--- src/rtl/mem_word_adapter_if.sv ---
// Byte-wide request bus between an upstream stage and memory_system.
// busy is registered on the provider side and rises the cycle after a dispatch.
interface memory_bus;
    logic [31:0] addr;
    logic [7:0]  write_data;
    logic        dispatch_read;
    logic        dispatch_write;
    logic [7:0]  read_data;
    logic        busy;

    modport CONSUMER (
        output addr, write_data, dispatch_read, dispatch_write,
        input  read_data, busy
    );

    modport PROVIDER (
        input  addr, write_data, dispatch_read, dispatch_write,
        output read_data, busy
    );
endinterface

--- src/rtl/mem_word_adapter.sv ---
// Splits one 8/16/32-bit load/store into single-byte bus transactions and
// assembles little-endian load data; bad size/alignment answers without bus traffic.
module mem_word_adapter #(
    parameter bit          CHECK_ALIGN = 1'b1,
    parameter logic [31:0] ERR_RDATA   = 32'h0
) (
    input  logic        clk_in,
    input  logic        rst_in,
    input  logic        req_valid,
    output logic        req_ready,
    input  logic        req_write,
    input  logic [1:0]  req_size,
    input  logic        req_signed,
    input  logic [31:0] req_addr,
    input  logic [31:0] req_wdata,
    output logic        resp_valid,
    output logic [31:0] resp_rdata,
    output logic        resp_error,
    memory_bus.CONSUMER bus
);

    typedef enum logic [2:0] {IDLE, ISSUE, WAIT, RESP, ERR} state_t;

    state_t      state_reg, state_next;
    logic        write_reg, signed_reg;
    logic [1:0]  size_reg, cnt_reg;
    logic [31:0] addr_reg, wdata_reg, rdata_reg;
    logic        ready_reg, resp_valid_reg, resp_error_reg;
    logic [31:0] resp_rdata_reg;

    logic        accept, misaligned, req_error, byte_done, last_byte;
    logic [1:0]  last_idx;
    logic [31:0] merged, load_result;

    assign accept     = req_valid && ready_reg;
    assign misaligned = (req_size == 2'd1 && req_addr[0]) ||
                        (req_size == 2'd2 && req_addr[1:0] != 2'b00);
    assign req_error  = (req_size == 2'd3) || (CHECK_ALIGN && misaligned);
    assign last_idx   = (size_reg == 2'd0) ? 2'd0 : (size_reg == 2'd1) ? 2'd1 : 2'd3;
    assign last_byte  = (cnt_reg == last_idx);
    assign byte_done  = (state_reg == WAIT) && !bus.busy;

    // Read data as it will look once the byte arriving this cycle is included.
    generate
        for (genvar gi = 0; gi < 4; gi++) begin : g_merge
            assign merged[8*gi +: 8] = (cnt_reg == 2'(gi)) ? bus.read_data
                                                           : rdata_reg[8*gi +: 8];
        end
    endgenerate

    always_comb begin
        load_result = merged;
        case (size_reg)
            2'd0:    load_result = {{24{signed_reg & merged[7]}},  merged[7:0]};
            2'd1:    load_result = {{16{signed_reg & merged[15]}}, merged[15:0]};
            default: load_result = merged;
        endcase
    end

    always_comb begin
        state_next         = state_reg;
        bus.dispatch_read  = 1'b0;
        bus.dispatch_write = 1'b0;
        case (state_reg)
            IDLE:  if (accept) state_next = req_error ? ERR : ISSUE;
            ISSUE: begin
                if (!bus.busy) begin
                    bus.dispatch_write = write_reg;
                    bus.dispatch_read  = !write_reg;
                    state_next         = WAIT;
                end
            end
            WAIT:  if (!bus.busy) state_next = last_byte ? RESP : ISSUE;
            RESP:  state_next = IDLE;
            ERR:   state_next = IDLE;
            default: state_next = IDLE;
        endcase
    end

    always_ff @(posedge clk_in) begin
        if (rst_in) begin
            state_reg      <= IDLE;
            write_reg      <= 1'b0;
            signed_reg     <= 1'b0;
            size_reg       <= 2'd0;
            cnt_reg        <= 2'd0;
            addr_reg       <= 32'h0;
            wdata_reg      <= 32'h0;
            rdata_reg      <= 32'h0;
            ready_reg      <= 1'b0;
            resp_valid_reg <= 1'b0;
            resp_error_reg <= 1'b0;
            resp_rdata_reg <= 32'h0;
        end else begin
            state_reg      <= state_next;
            ready_reg      <= (state_next == IDLE);
            resp_valid_reg <= (state_next == RESP) || (state_next == ERR);

            if (state_reg == IDLE && accept) begin
                write_reg  <= req_write;
                signed_reg <= req_signed;
                size_reg   <= req_size;
                cnt_reg    <= 2'd0;
                rdata_reg  <= 32'h0;
                // Rejected requests leave the bus address and data untouched.
                if (!req_error) begin
                    addr_reg  <= req_addr;
                    wdata_reg <= req_wdata;
                end
            end

            if (byte_done) begin
                if (!write_reg) rdata_reg <= merged;
                if (!last_byte) begin
                    cnt_reg   <= cnt_reg + 2'd1;
                    addr_reg  <= addr_reg + 32'd1;
                    wdata_reg <= {8'h00, wdata_reg[31:8]};
                end
            end

            if (state_next == ERR) begin
                resp_rdata_reg <= ERR_RDATA;
                resp_error_reg <= 1'b1;
            end else if (state_next == RESP) begin
                resp_rdata_reg <= write_reg ? 32'h0 : load_result;
                resp_error_reg <= 1'b0;
            end
        end
    end

    assign req_ready      = ready_reg;
    assign resp_valid     = resp_valid_reg;
    assign resp_rdata     = resp_rdata_reg;
    assign resp_error     = resp_error_reg;
    assign bus.addr       = addr_reg;
    assign bus.write_data = wdata_reg[7:0];

endmodule

--- src/flat_wrapper.sv ---
// flat-port wrapper written by rule: the top's interface ports become plain ports
module mem_word_adapter_flat 
#(
    parameter bit          CHECK_ALIGN = 1'b1,
    parameter logic [31:0] ERR_RDATA   = 32'h0
)
  (clk_in, rst_in, req_valid, req_ready, req_write, req_size, req_signed, req_addr, req_wdata, resp_valid, resp_rdata, resp_error, bus_addr, bus_write_data, bus_dispatch_read, bus_dispatch_write, bus_read_data, bus_busy);
  memory_bus bus_i ();
  input  logic clk_in;
  input  logic rst_in;
  input  logic req_valid;
  output logic req_ready;
  input  logic req_write;
  input  logic [1:0] req_size;
  input  logic req_signed;
  input  logic [31:0] req_addr;
  input  logic [31:0] req_wdata;
  output logic resp_valid;
  output logic [31:0] resp_rdata;
  output logic resp_error;
  output wire logic [$bits(bus_i.addr)-1:0] bus_addr;
  output wire logic [$bits(bus_i.write_data)-1:0] bus_write_data;
  output wire logic [$bits(bus_i.dispatch_read)-1:0] bus_dispatch_read;
  output wire logic [$bits(bus_i.dispatch_write)-1:0] bus_dispatch_write;
  input wire logic [$bits(bus_i.read_data)-1:0] bus_read_data;
  input wire logic [$bits(bus_i.busy)-1:0] bus_busy;
  assign bus_addr = bus_i.addr;
  assign bus_write_data = bus_i.write_data;
  assign bus_dispatch_read = bus_i.dispatch_read;
  assign bus_dispatch_write = bus_i.dispatch_write;
  assign bus_i.read_data = bus_read_data;
  assign bus_i.busy = bus_busy;
  mem_word_adapter #(.CHECK_ALIGN(CHECK_ALIGN), .ERR_RDATA(ERR_RDATA)) u_core (.clk_in(clk_in), .rst_in(rst_in), .req_valid(req_valid), .req_ready(req_ready), .req_write(req_write), .req_size(req_size), .req_signed(req_signed), .req_addr(req_addr), .req_wdata(req_wdata), .resp_valid(resp_valid), .resp_rdata(resp_rdata), .resp_error(resp_error), .bus(bus_i));
endmodule
--- config.mk ---
export PLATFORM = ihp-sg13g2
export DESIGN_NAME = mem_word_adapter_flat
export DESIGN_NICKNAME = d
export VERILOG_FILES = /design/src/rtl/mem_word_adapter_if.sv /design/src/rtl/mem_word_adapter.sv /design/src/flat_wrapper.sv
export SDC_FILE = /design/constraint.sdc
export NUM_CORES = 1
export LEC_CHECK = 0
export BUFFER_PORTS_ARGS = -buffer_cell sg13g2_buf_2
export CELL_PAD_IN_SITES_DETAIL_PLACEMENT = 0
export CELL_PAD_IN_SITES_GLOBAL_PLACEMENT = 1
export CORE_MARGIN = 25
export CORE_UTILIZATION = 45
export CTS_BUF_LIST = sg13g2_buf_4
export CTS_CLUSTER_SIZE = 4
export DETAILED_ROUTE_END_ITERATION = 8
export PLACE_DENSITY = 0.91
export RECOVER_POWER = 25
export SYNTH_ARGS = -nofsm -noshare
export SYNTH_HDL_FRONTEND = slang
export SYNTH_SLANG_ARGS = --single-unit
export TNS_END_PERCENT = 5
--- constraint.sdc ---
create_clock -name clk_in -period 1.4 [get_ports clk_in]
set_input_delay 0.28 -clock clk_in [delete_from_list [all_inputs] [get_ports clk_in]]
set_output_delay 0.28 -clock clk_in [all_outputs]
set_load 0.05 [all_outputs]
* Word level (Yosys, flattened, before mapping)
Cells that the tools add are included.
** Operators by class
- $add $sub $neg :: 2
- Eq/ne operators :: 12
- Muxes and demuxes :: 34
- Bitwise gates (word level) :: 2
- Reductions and logical operators :: 17
** Operators with widths (number)
- 32-bit two-way mux :: 12
- 32-bit case mux with 2 select lines :: 1
- 32-bit by 1-bit adder with 32-bit output (second input constant) :: 1
- 8-bit two-way mux :: 4
- 2-bit two-way mux :: 6
- 3-bit two-way mux :: 4
- 3-bit case mux with 3 select lines :: 1
- 2-bit == test (second input constant) :: 4
- 2-bit by 1-bit == test with 1-bit output (second input constant) :: 3
- 3-bit by 2-bit == test with 1-bit output (second input constant) :: 2
- 3-bit logical NOT :: 2
- 1-bit two-way mux :: 6
- 1-bit logical AND :: 5
- 2-bit logical NOT :: 2
- 2-bit nonzero test :: 2
- 3-bit by 1-bit == test with 1-bit output (second input constant) :: 1
- 3-bit == test (second input constant) :: 1
- 1-bit logical OR :: 3
- 2-bit by 1-bit adder with 2-bit output (second input constant) :: 1
- 1-bit bitwise AND :: 2
- 2-bit == test :: 1
- 1-bit logical NOT :: 2
- 2-bit OR reduction :: 1
** Word-level totals
- Bits in registers :: 140
- Input port bits :: 80
- Output and inout bits :: 77
- Logic and storage cells :: 79

* Logic depth before layout (Yosys ltp)
Gate-level depths: netlist of run 1.
- Word-level depth :: 10
- Depth in mapped cells :: 10
- Gate-level depth less buffers :: 5

* Worst setup path after synthesis of run 1
OpenSTA, ideal clock, no wires.
- Path kind :: register -> output
- Start :: register u_core.write_reg
- End :: output port bus_dispatch_read
- Arrival time :: 1163 ps
- Required time :: 1120 ps
- Path slack :: -43 ps
- Stages on the path, launching flop included :: 4
- Path buffers :: 2
- Cells stage by stage :: dfrbpq_1 -> buf_1 -> buf_1 -> nor4_1
** Between the ends
- Word-level cells in the longest chain between the ends :: 3
** Ends and longest elaborated chain
- start, declared :: line mem_word_adapter.sv:25 : logic write_reg, signed_reg;
- start signal, assigned :: line mem_word_adapter.sv:100 : write_reg <= req_write;
- 1-bit logical NOT :: line mem_word_adapter.sv:69 : bus.dispatch_read = !write_reg;
- 1-bit two-way mux :: line mem_word_adapter.sv:67 : if (!bus.busy) begin
- 1-bit two-way mux :: line mem_word_adapter.sv:64 : case (state_reg)
- end, declared :: line flat_wrapper.sv:23 : output wire logic [$bits(bus_i.dispatch_read)-1:0] bus_dispatch_read;
Every way passes these cells.

* Final worst setup path of run 1
- Start :: register u_core.cnt_reg[0]
- End :: register u_core.resp_rdata_reg[27], in the netlist u_core.resp_rdata[27]
** Between the ends
- Word-level cells in the longest chain between the ends :: 6
- Elaborated cells on any way between the ends :: 17
- Classes of those cells :: eq/ne (5); mux (8); bitwise (2); reduce/logical (2)
** Ends and longest elaborated chain
- start, declared :: line mem_word_adapter.sv:26 : logic [1:0] size_reg, cnt_reg;
- start signal, assigned :: line mem_word_adapter.sv:115 : cnt_reg <= cnt_reg + 2'd1;
- 2-bit == test :: line mem_word_adapter.sv:40 : assign last_byte = (cnt_reg == last_idx);
- 2-bit two-way mux :: line mem_word_adapter.sv:73 : WAIT: if (!bus.busy) state_next = last_byte ? RESP : ISSUE;
- 3-bit two-way mux :: line mem_word_adapter.sv:73
- 3-bit case mux with 3 select lines :: line mem_word_adapter.sv:64
- 3-bit == test :: line mem_word_adapter.sv:121 : if (state_next == ERR) begin
- 2-bit OR reduction (no source line)
- end signal, assigned :: line mem_word_adapter.sv:125 : resp_rdata_reg <= write_reg ? 32'h0 : load_result;
- end, declared :: line mem_word_adapter.sv:29 : logic [31:0] resp_rdata_reg;
Parallel ways exist; a longest one is shown, timed or not.
A chain may end at the register's enable or synchronous reset.

==> out/qor.csv, run 1 <==
stage,metric,value,unit
die,starting density of the core,46.0,%
synthesis,Synth Register Bits,140,
worst_setup_path,Critical Path RT,1.65,ns
timing,final period utilization,97.5,%
clocking,H-tree depth,5,
synthesis,Synth area leader,dfrbpq_1,
drt,Post-DRT Antenna Nets,0,
timing,fmax,733,MHz
cells_and_area,fraction of layout cells with a size suffix above 1,18.3,%
clocking,Inserted Clock Buffers,49,
place,dpl hpwl,28.2,mm
worst_setup_path,Slowest cell on crit path,a221oi_1,
die,FP Rows,47,
die,CORE AREA,32100,µm²
worst_setup_path,"Critical Path, Cell by Cell",xnor2_1 > a21o_2 > a221oi_1 > buf_4 > buf_2 > nand2_1 > o21ai_1,
drt,Post-route DRC,0,
synthesis,Yosys cell types,33,
timing,setup TNS,0,ns
synthesis,mux cell area share after synthesis,3.56,%
synthesis,"count leader, synth",dfrbpq_1,
power,Overall Power,8.70,mW
worst_setup_path,Worst Setup Start Kind,flop,
global_routing,Most Crowded Layer GR,Metal2,
worst_setup_path,worst-path maximum fanout,6,
status,failing checks,max-fanout violations,
cells_and_area,non-filler instance count after layout,1368,
synthesis,Commonest cells post-synth,"140 x dfrbpq_1, 132 x a21oi_1, 123 x nand2_1",
die,Die ar.,53400,µm²
synthesis,syn_area_per_cell,15.3,µm²
worst_setup_path,"Buf+Inv Stages, Crit Path",2,
global_routing,total track usage,8.65,%
power,Pwr Density,469,nW/µm²
power,Leak,922,nW
timing,Final WS setup,0.0351,ns
place,cell count after placement,1300,
worst_setup_path,CP endpoint kind,flop,
global_routing,GR Overflow Total,0,
cells_and_area,Seq. cell area,6860,µm²
timing,# setup viols final,0,
cells_and_area,Layout Nets,1438,
cells_and_area,Final Cell Area,18600,µm²
place,RePlAce Congestion,0.548,
min_path,Hold Crit Depth,3,
cells_and_area,synthesis-to-finish area growth,25.7,%
worst_setup_path,worst reg2reg path depth,7,
global_routing,grt Metal3 use,13.3,%
drt,routed vias,7910,
synthesis,XOR/XNOR share of the synthesized area,0.197,%
synthesis,combinational family with the most area after synthesis,simple AND/OR/NAND/NOR gates,
timing,slew at the pin closest to its max-slew limit,0.365,ns
worst_setup_path,CP top delay family,compound AO/OA/AOI/OAI gates,
die,Ports,157,
drt,drt pass-1 iters,5,
timing,fin. max-slew vios,0,
timing,final hold viol count,0,
drt,Total Wirelength,35.5,mm
worst_setup_path,crit path kind,flop to flop,
global_routing,vias in the first global route,8069,
place,number of I/O port buffers,156,
synthesis,Synth Cell Area,14800,µm²
synthesis,simple-gate portion of the synthesized area,23.4,%
die,Die Wd,231,µm
flow_run,max_cap viols,0,
clocking,CTS tree,built,
global_routing,largest net degree at the start of global routing,17,
die,Well Taps,0,
synthesis,share of the synthesized area in the top cell type,46.5,%
timing,RSZ-0062 raised after global routing,yes,
timing,hold_ws,0.0566,ns
cells_and_area,Multi-input gate area,6650,µm²
global_routing,routing usage on Metal4,0.145,%
drt,Vias/cell,5.78,
global_routing,first-pass GRT wire length,54.7,mm
synthesis,Synth area leaders,"dfrbpq_1 46%, a21oi_1 8.1%, nand2_1 6.0%",
clocking,CTS sink cnt,140,
min_path,Tightest Hold Check Type,primary input to flop,
global_routing,Metal2 usage,22.0,%
timing,Max Clock Skew,0.0135,ns
global_routing,antenna violations before repair,0,
clocking,Worst-path clk slew,0.04,ns
synthesis,Compound-Gate Fraction of Synth Area,17.3,%
worst_setup_path,CP Depth,7,
cells_and_area,Filler Cell Count,1836,
synthesis,synthesized instance count,967,
synthesis,"Seq/Total Area, Yosys",46.5,%
synthesis,yosys warns,1,
die,Die Height,231,µm
timing,pins over their fanout limit,1,
synthesis,Synth Flop Type,dfrbpq_1,
power,Worst VDD drop,0.0138,V
status,status,"complete, but fails checks",
worst_setup_path,WP data arrival,1.62,ns
worst_setup_path,CP peak stage delay,0.30,ns
drt,post-DR wirelength/cell,25.9,µm
timing,Worst slew margin,85.5,%
clocking,clk buf depth,3,
drt,Iter 0 DRT Violations,415,
place,Place WS,-0.135,ns
clocking,Clock Root Buffer,buf_4,
timing,"Min Clock Period, post-route",1.36,ns
cells_and_area,number of diodes,0,
cells_and_area,utilization after layout,57.9,%
place,Placed Area,17700,µm²
clocking,Worst-Skew Late Latency,0.40,ns
==> final cells by class <==
cell class / count / area share, %
timing repair buffer: 316 / 16.3
clock buffer: 49 / 3.83
multi-input combinational: 668 / 35.8
inverter: 43 / 1.26
tie: 140 / 5.48
clock inverter: 12 / 0.352
sequential: 140 / 37.0
==> timing repair <==
item	4_1_cts	5_1_grt
setup buffers	0	7
endpoints found under the setup margin	10	56
pin swaps	2	5
hold buffers	0	0
gates cloned	0	0
resized for setup	10	24
==> path summary, 6_finish.rpt <==
kind,from,endpoint,slack (ns)
setup / recovery,u_core.cnt_reg[0],u_core.resp_rdata[27],0.04
hold / removal,req_wdata[24],u_core.wdata_reg[24],0.06
setup reg to reg,u_core.cnt_reg[0],u_core.resp_rdata[27],0.04
hold reg to reg,u_core.resp_rdata[20],u_core.resp_rdata[20],0.28
==> metal layers <==
metal	up-vias	part of all wire (%)	wire, µm
Metal5	-	0	0
Metal4	0	3.1	1090
Metal1	4150	-	-
Metal2	3575	54	19000
Metal3	185	43	15300
==> tightest hold or removal path: stages <==
cell	delay, ns
buf_2	0.06
nand2_1	0.03
a21oi_1	0.05
==> logic make-up (layout without fill, tap and decap cells) <==
logic type,Yosys count,after routing
AO/OA/AOI/OAI,255,255
other,1,140
XOR/XNOR,2,2
multiplexers,29,29
AND/OR/NAND/NOR,382,382
buffers and inverters,158,420
flip-flops,140,140
==> layout by cell type (no fill, tap or decap), types with 15 or more instances in the layout <==
cell        n
inv_1      55
a221oi_1   25
buf_1     141
nor2_1     48
buf_4      67
a21oi_1   131
buf_8      19
nor3_1     31
mux2_1     28
o21ai_1    50
and3_1     21
a22oi_1    41
nand2_1   120
nand3_1    66
nand2b_1   15
tiehi     140
buf_2     137
dfrbpq_1  138
==> report_power, final <==
group / internal [mW] / switching (mW) / total, mW
Clock: 1.30 / 1.08 / 2.38
Sequential: 5.51 / 0.0439 / 5.56
Combinational: 0.266 / 0.495 / 0.761
Total: 7.08 / 1.62 / 8.70
Power figures use the tool's default switching activity.
==> inputs of run 2 (changes only) <==
--- a/config.mk
+++ b/config.mk
@@ -13,7 +13,7 @@
 export CTS_BUF_LIST = sg13g2_buf_4
 export CTS_CLUSTER_SIZE = 4
 export DETAILED_ROUTE_END_ITERATION = 8
-export PLACE_DENSITY = 0.91
+export PLACE_DENSITY_LB_ADDON = 0.08
 export RECOVER_POWER = 25
 export SYNTH_ARGS = -nofsm -noshare
 export SYNTH_HDL_FRONTEND = slang
==> out/qor.csv, run 2 (synthesis gave the netlist of run 1 again) <==
stage,metric,value,unit,change
clocking,Clock Root Buffer,buf_4,,unchanged
die,Die Wd,231,µm,unchanged
place,dpl hpwl,28.7,mm,was 28.2 mm
drt,Post-route DRC,0,,unchanged
global_routing,total track usage,8.85,%,was 8.65%
drt,highest metal used,Metal5,,was Metal4
drt,DR WL Metal3,15.9,mm,was 15.3 mm
die,Die Height,231,µm,unchanged
timing,pins over their fanout limit,1,,unchanged
global_routing,largest net degree at the start of global routing,17,,unchanged
cells_and_area,Multi-input gate area,6620,µm²,was 6650 µm²
timing,# setup viols final,0,,unchanged
power,Net Sw Power,1.65,mW,was 1.62 mW
drt,Routed Metal2 length,19.5,mm,was 19.0 mm
clocking,Inserted Clock Buffers,49,,unchanged
global_routing,antenna violations before repair,0,,unchanged
drt,Total Wirelength,36.2,mm,was 35.5 mm
global_routing,vias in the first global route,8176,,was 8069
die,FP Rows,47,,unchanged
cells_and_area,synthesis-to-finish area growth,26.7,%,was 25.7%
worst_setup_path,crit path kind,flop to output pin,,was flop to flop
clocking,Worst-Skew Late Latency,0.39,ns,was 0.40 ns
power,Leak,909,nW,was 922 nW
die,starting density of the core,46.0,%,unchanged
status,status,"complete, but fails checks",,unchanged
global_routing,GR Overflow Total,0,,unchanged
timing,final hold viol count,0,,unchanged
timing,fmax,745,MHz,was 733 MHz
cells_and_area,Seq. cell area,6870,µm²,was 6860 µm²
die,Die ar.,53400,µm²,unchanged
timing,Worst slew margin,90.1,%,was 85.5%
timing,"Min Clock Period, post-route",1.34,ns,was 1.36 ns
timing,Max Clock Skew,0.0116,ns,was 0.0135 ns
power,Worst VDD drop,0.00610,V,was 0.0138 V
drt,WL Metal4,803,µm,was 1.09 mm
cells_and_area,Filler Cell Count,1850,,was 1836
clocking,clk buf depth,3,,unchanged
worst_setup_path,Critical Path RT,1.12,ns,was 1.65 ns
die,Ports,157,,unchanged
timing,slew at the pin closest to its max-slew limit,0.247,ns,was 0.365 ns
worst_setup_path,CP endpoint kind,output pin,,was flop
flow_run,max_cap viols,0,,unchanged
place,number of I/O port buffers,156,,unchanged
min_path,Tightest Hold Check Type,primary input to flop,,unchanged
drt,Iter 0 DRT Violations,420,,was 415
cells_and_area,number of diodes,0,,unchanged
power,clock power share,27.6,%,was 27.4%
drt,post-DR wirelength/cell,26.1,µm,was 25.9 µm
power,Net Sw Frac,18.8,%,was 18.6%
power,P_int,7.09,mW,was 7.08 mW
clocking,CTS sink cnt,140,,unchanged
drt,drt pass-1 iters,4,,was 5
timing,final period utilization,95.9,%,was 97.5%
timing,RSZ-0062 raised after global routing,yes,,unchanged
cells_and_area,"commonest non-fill, non-tap cell in the layout",buf_2,,was buf_1
die,CORE AREA,32100,µm²,unchanged
place,RePlAce Congestion,0.541,,was 0.548
worst_setup_path,worst-path maximum fanout,5,,was 6
clocking,Worst-path clk slew,0.04,ns,about the same
cells_and_area,Layout Nets,1456,,was 1438
worst_setup_path,WP data arrival,1.06,ns,was 1.62 ns
status,failing checks,max-fanout violations,,unchanged
power,Pwr Density,467,nW/µm²,was 469 nW/µm²
timing,fin. max-slew vios,0,,unchanged
die,Well Taps,0,,unchanged
global_routing,first-pass GRT wire length,55.7,mm,was 54.7 mm
drt,routed vias,7850,,was 7910
power,Comb pwr share,8.8,%,was 8.7%
clocking,CTS tree,built,,unchanged
worst_setup_path,Worst Setup Start Kind,flop,,unchanged
power,Reg power frac,63.6,%,was 63.9%
drt,Vias/cell,5.66,,was 5.78
drt,Post-DRT Antenna Nets,0,,unchanged
clocking,H-tree depth,5,,unchanged
cells_and_area,"commonest cells after routing, fill and taps aside","186 x buf_2, 140 x tiehi, 135 x dfrbpq_1, 131 x a21oi_1, 121 x nand2_1",,"was 141 x buf_1, 140 x tiehi, 138 x dfrbpq_1, 137 x buf_2, 131 x a21oi_1"
clocking,Hold Buf Count CTS,0,,unchanged
cells_and_area,fraction of layout cells with a size suffix above 1,21.1,%,was 18.3%
timing,setup TNS,0,ns,unchanged
power,Overall Power,8.73,mW,was 8.70 mW
run 2: changes by cell type in the layout (fill, tap and decap cells not counted), moves of 2 or more:
cell	previous run	this run
dfrbpq_1	138	135
buf_1	141	116
buf_8	19	21
buf_2	137	186
buf_4	67	60
dfrbpq_2	2	5
run 2: final cells by class:
cell class | instances | share of cell area, %
flip-flops and latches | 140 | 36.7
multi-input cells | 668 | 35.4
repair buffers | 334 | 17.0
tie cells | 140 | 5.43
clock buffers | 49 | 3.80
inverters | 43 | 1.25
clock inverters | 12 | 0.349
run 2: metal layers:
metal | vias up | global-route usage (%)
Metal2 | 3519 | 22.1
Metal4 | 2 | 0.145
Metal3 | 134 | 14.0
Metal5 | - | 0
Metal1 | 4195 | -
run 2: worst max-delay path, cell delays in order, from the launching register on:
cell and delay, ns:
dfrbpq_2 0.21, buf_8 0.08, nand2_2 0.07, nor4_2 0.19, buf_8 0.13
run 2: stage by stage:
stage / setup WS [ns] / utilization [%] / cell area [µm²] / hold WS [ns] / std cells
after global placement: -0.0784 / 55.4 / 17800 / 0.274 / 1320
after floorplan: 0.0169 / - / 15800 / 0.276 / 1106
after global routing: -0.0551 / 58.3 / 18700 / 0.00459 / 1386
final: 0.0574 / 58.3 / 18700 / 0.0589 / 1386
after detailed placement: -0.0870 / 55.4 / 17800 / 0.276 / 1320
after CTS: -0.0386 / 58.0 / 18600 / 0.0296 / 1383
run 2: repair_timing:
action                     in CTS  in global routing
setup endpoints to repair       8                 88
setup buffers                   2                  3
pin swaps                       1                  4
resized for setup               3                 24
run 2: final timing paths:
kind                              start                    end  slack (ns)  cells past startpoint
hold / removal            req_wdata[30]   u_core.wdata_reg[30]        0.06                      3
hold reg to reg   u_core.resp_rdata[17]  u_core.resp_rdata[17]        0.28                      2
setup reg to reg    u_core.bus.addr[10]    u_core.bus.addr[20]        0.08                      8
setup / recovery    u_core.state_reg[0]     bus_dispatch_write        0.06                      4
run 2: power by group through the flow:
stage          Combinational, mW  Clock, mW  Sequential (mW)
3_3_place_gp               0.755          0             5.61
6_report                   0.771       2.41             5.55
2_1_floorplan              0.389          0             5.67
4_1_cts                    0.764       2.46             5.55
3_5_place_dp               0.761          0             5.62
5_1_grt                    0.848       2.66             5.55
==> inputs of run 3 (changes only) <==
--- a/config.mk
+++ b/config.mk
@@ -8,9 +8,9 @@
 export BUFFER_PORTS_ARGS = -buffer_cell sg13g2_buf_2
 export CELL_PAD_IN_SITES_DETAIL_PLACEMENT = 0
 export CELL_PAD_IN_SITES_GLOBAL_PLACEMENT = 1
-export CORE_MARGIN = 25
+export CORE_MARGIN = 20
 export CORE_UTILIZATION = 45
-export CTS_BUF_LIST = sg13g2_buf_4
+export CTS_CLUSTER_DIAMETER = 50
 export CTS_CLUSTER_SIZE = 4
 export DETAILED_ROUTE_END_ITERATION = 8
 export PLACE_DENSITY_LB_ADDON = 0.08
==> out/qor.csv, run 3 (synthesis gave the netlist of run 1 again) <==
stage,metric,value,unit,change
status,status,"complete, but fails checks",,unchanged
status,failing checks,max-fanout violations,,unchanged
drt,drt pass-1 iters,4,,unchanged
clocking,Inserted Clock Buffers,49,,unchanged
worst_setup_path,CP endpoint kind,flop,,was output pin
cells_and_area,"commonest cells after routing, fill and taps aside","167 x buf_1, 140 x tiehi, 137 x dfrbpq_1, 136 x buf_2, 132 x a21oi_1",,"was 186 x buf_2, 140 x tiehi, 135 x dfrbpq_1, 131 x a21oi_1, 121 x nand2_1"
clocking,Worst-Skew Late Latency,0.37,ns,was 0.39 ns
timing,final hold viol count,0,,unchanged
timing,Max Clock Skew,0.00654,ns,was 0.0116 ns
cells_and_area,number of diodes,0,,unchanged
die,Die Wd,221,µm,was 231 µm
drt,Post-route DRC,0,,unchanged
die,Ports,157,,unchanged
power,Worst VDD drop,0.0155,V,was 0.00610 V
clocking,clk buf depth,3,,unchanged
place,number of I/O port buffers,156,,unchanged
worst_setup_path,CP peak stage delay,0.28,ns,was 0.21 ns
worst_setup_path,worst-path maximum fanout,8,,was 5
global_routing,largest net degree at the start of global routing,17,,unchanged
flow_run,max_cap viols,0,,unchanged
timing,fmax,744,MHz,was 745 MHz
timing,pins over their fanout limit,1,,unchanged
die,Die ar.,48900,µm²,was 53400 µm²
power,Comb pwr share,7.0,%,was 8.8%
cells_and_area,Layout Nets,1459,,was 1456
power,Pwr Density,579,nW/µm²,was 467 nW/µm²
timing,slew at the pin closest to its max-slew limit,0.275,ns,was 0.247 ns
drt,Post-DRT Antenna Nets,0,,unchanged
place,Placed Area,17800,µm²,about the same
global_routing,first-pass GRT wire length,55.1,mm,was 55.7 mm
timing,setup TNS,0,ns,unchanged
cells_and_area,synthesis-to-finish area growth,31.7,%,was 26.7%
clocking,H-tree depth,5,,unchanged
worst_setup_path,"Critical Path, Cell by Cell",nor2_2 > and4_2 > buf_1 > buf_1 > a21oi_1 > o21ai_1 > a21oi_1,,was buf_8 > nand2_2 > nor4_2 > buf_8
drt,Vias/cell,5.65,,was 5.66
drt,Iter 0 DRT Violations,410,,was 420
power,Net Sw Power,2.03,mW,was 1.65 mW
clocking,Worst-path clk slew,0.03,ns,was 0.04 ns
place,dpl hpwl,28.0,mm,was 28.7 mm
drt,Total Wirelength,35.6,mm,was 36.2 mm
timing,"Min Clock Period, post-route",1.34,ns,about the same
power,P_int,9.22,mW,was 7.09 mW
worst_setup_path,WP data arrival,1.59,ns,was 1.06 ns
cells_and_area,"commonest non-fill, non-tap cell in the layout",buf_1,,was buf_2
worst_setup_path,crit path kind,flop to flop,,was flop to output pin
cells_and_area,Multi-input gate area,6600,µm²,was 6620 µm²
timing,Worst slew margin,89.1,%,was 90.1%
clocking,CTS tree,built,,unchanged
die,CORE AREA,32100,µm²,about the same
die,Die Height,221,µm,was 231 µm
power,Leak,895,nW,was 909 nW
timing,final period utilization,96.0,%,was 95.9%
global_routing,antenna violations before repair,0,,unchanged
drt,routed vias,7851,,was 7850
cells_and_area,fraction of layout cells with a size suffix above 1,17.2,%,was 21.1%
clocking,Clock Root Buffer,buf_8,,was buf_4
power,Reg power frac,49.5,%,was 63.6%
die,starting density of the core,45.9,%,was 46.0%
cells_and_area,Seq. cell area,6860,µm²,was 6870 µm²
power,Net Sw Frac,18.0,%,was 18.8%
worst_setup_path,Critical Path RT,1.65,ns,was 1.12 ns
worst_setup_path,Worst Setup Start Kind,flop,,unchanged
timing,# setup viols final,0,,unchanged
timing,fin. max-slew vios,0,,unchanged
place,cell count after placement,1325,,was 1320
global_routing,vias in the first global route,8240,,was 8176
cells_and_area,Filler Cell Count,1794,,was 1850
die,FP Rows,47,,unchanged
die,Well Taps,0,,unchanged
global_routing,GR Overflow Total,0,,unchanged
cells_and_area,Final Cell Area,19400,µm²,was 18700 µm²
place,RePlAce Congestion,0.545,,was 0.541
worst_setup_path,Slowest cell on crit path,and4_2,,was dfrbpq_2
clocking,CTS sink cnt,140,,unchanged
drt,post-DR wirelength/cell,25.6,µm,was 26.1 µm
cells_and_area,non-filler instance count after layout,1389,,was 1386
min_path,Tightest Hold Check Type,primary input to flop,,unchanged
timing,RSZ-0062 raised after global routing,yes,,unchanged
power,Overall Power,11.3,mW,was 8.73 mW
power,clock power share,43.5,%,was 27.6%
global_routing,total track usage,9.70,%,was 8.85%
==> run 3: critical path, delay by kind of cell (launching register included) <==
family,cells,cell delay [ns]
flip-flops,1,0.20
AND/OR/NAND/NOR,2,0.37
AO/OA/AOI/OAI,3,0.22
buffers and inverters,2,0.44
==> run 3: per-stage QoR <==
stage	hold WS [ns]	setup WS, ns	utilization (%)
final	0.0772	0.0559	60.5
after detailed placement	0.276	-0.0596	55.4
after global placement	0.274	-0.0391	55.4
after global routing	0.0509	-0.0347	60.5
after CTS	0.0654	0.0213	60.5
after floorplan	0.276	0.0169	-
==> run 3: power groups by stage <==
| stage | Sequential (mW) | Combinational (mW) | Clock [mW] |
|---|---|---|---|
| floorplan | 5.67 | 0.389 | 0 |
| global placement | 5.61 | 0.767 | 0 |
| detailed placement | 5.61 | 0.770 | 0 |
| CTS | 5.57 | 0.775 | 4.95 |
| global route | 5.57 | 0.863 | 5.14 |
| finish | 5.57 | 0.785 | 4.90 |
==> run 3: area by class of cell <==
cell class	count	area share, %
sequential	140	35.3
multi-input combinational	668	34.0
timing repair buffer	337	16.2
clock buffer	49	7.74
tie	140	5.23
inverter	43	1.20
clock inverter	12	0.336
==> run 3: repair_timing <==
item,in CTS,in global routing
gates resized for setup,8,18
hold buffers,0,0
pin swaps,1,9
setup buffers,0,3
endpoints found under the setup margin,2,79
==> run 3: worst paths after layout <==
kind,endpoint,slack [ns],from,depth (start not counted)
max,u_core.bus.addr[26],0.06,u_core.state_reg[0],7
min,u_core.wdata_reg[28],0.08,req_wdata[28],3
max reg2reg,u_core.bus.addr[26],0.06,u_core.state_reg[0],7
min reg2reg,u_core.resp_rdata[17],0.28,u_core.resp_rdata[17],2
==> run 3: layer usage <==
metal	up-vias	track usage, %	routed length (µm)
Metal4	0	0	782
Metal1	4200	-	-
Metal2	3526	24.5	19500
Metal3	125	15.3	15300
Metal5	-	0	0
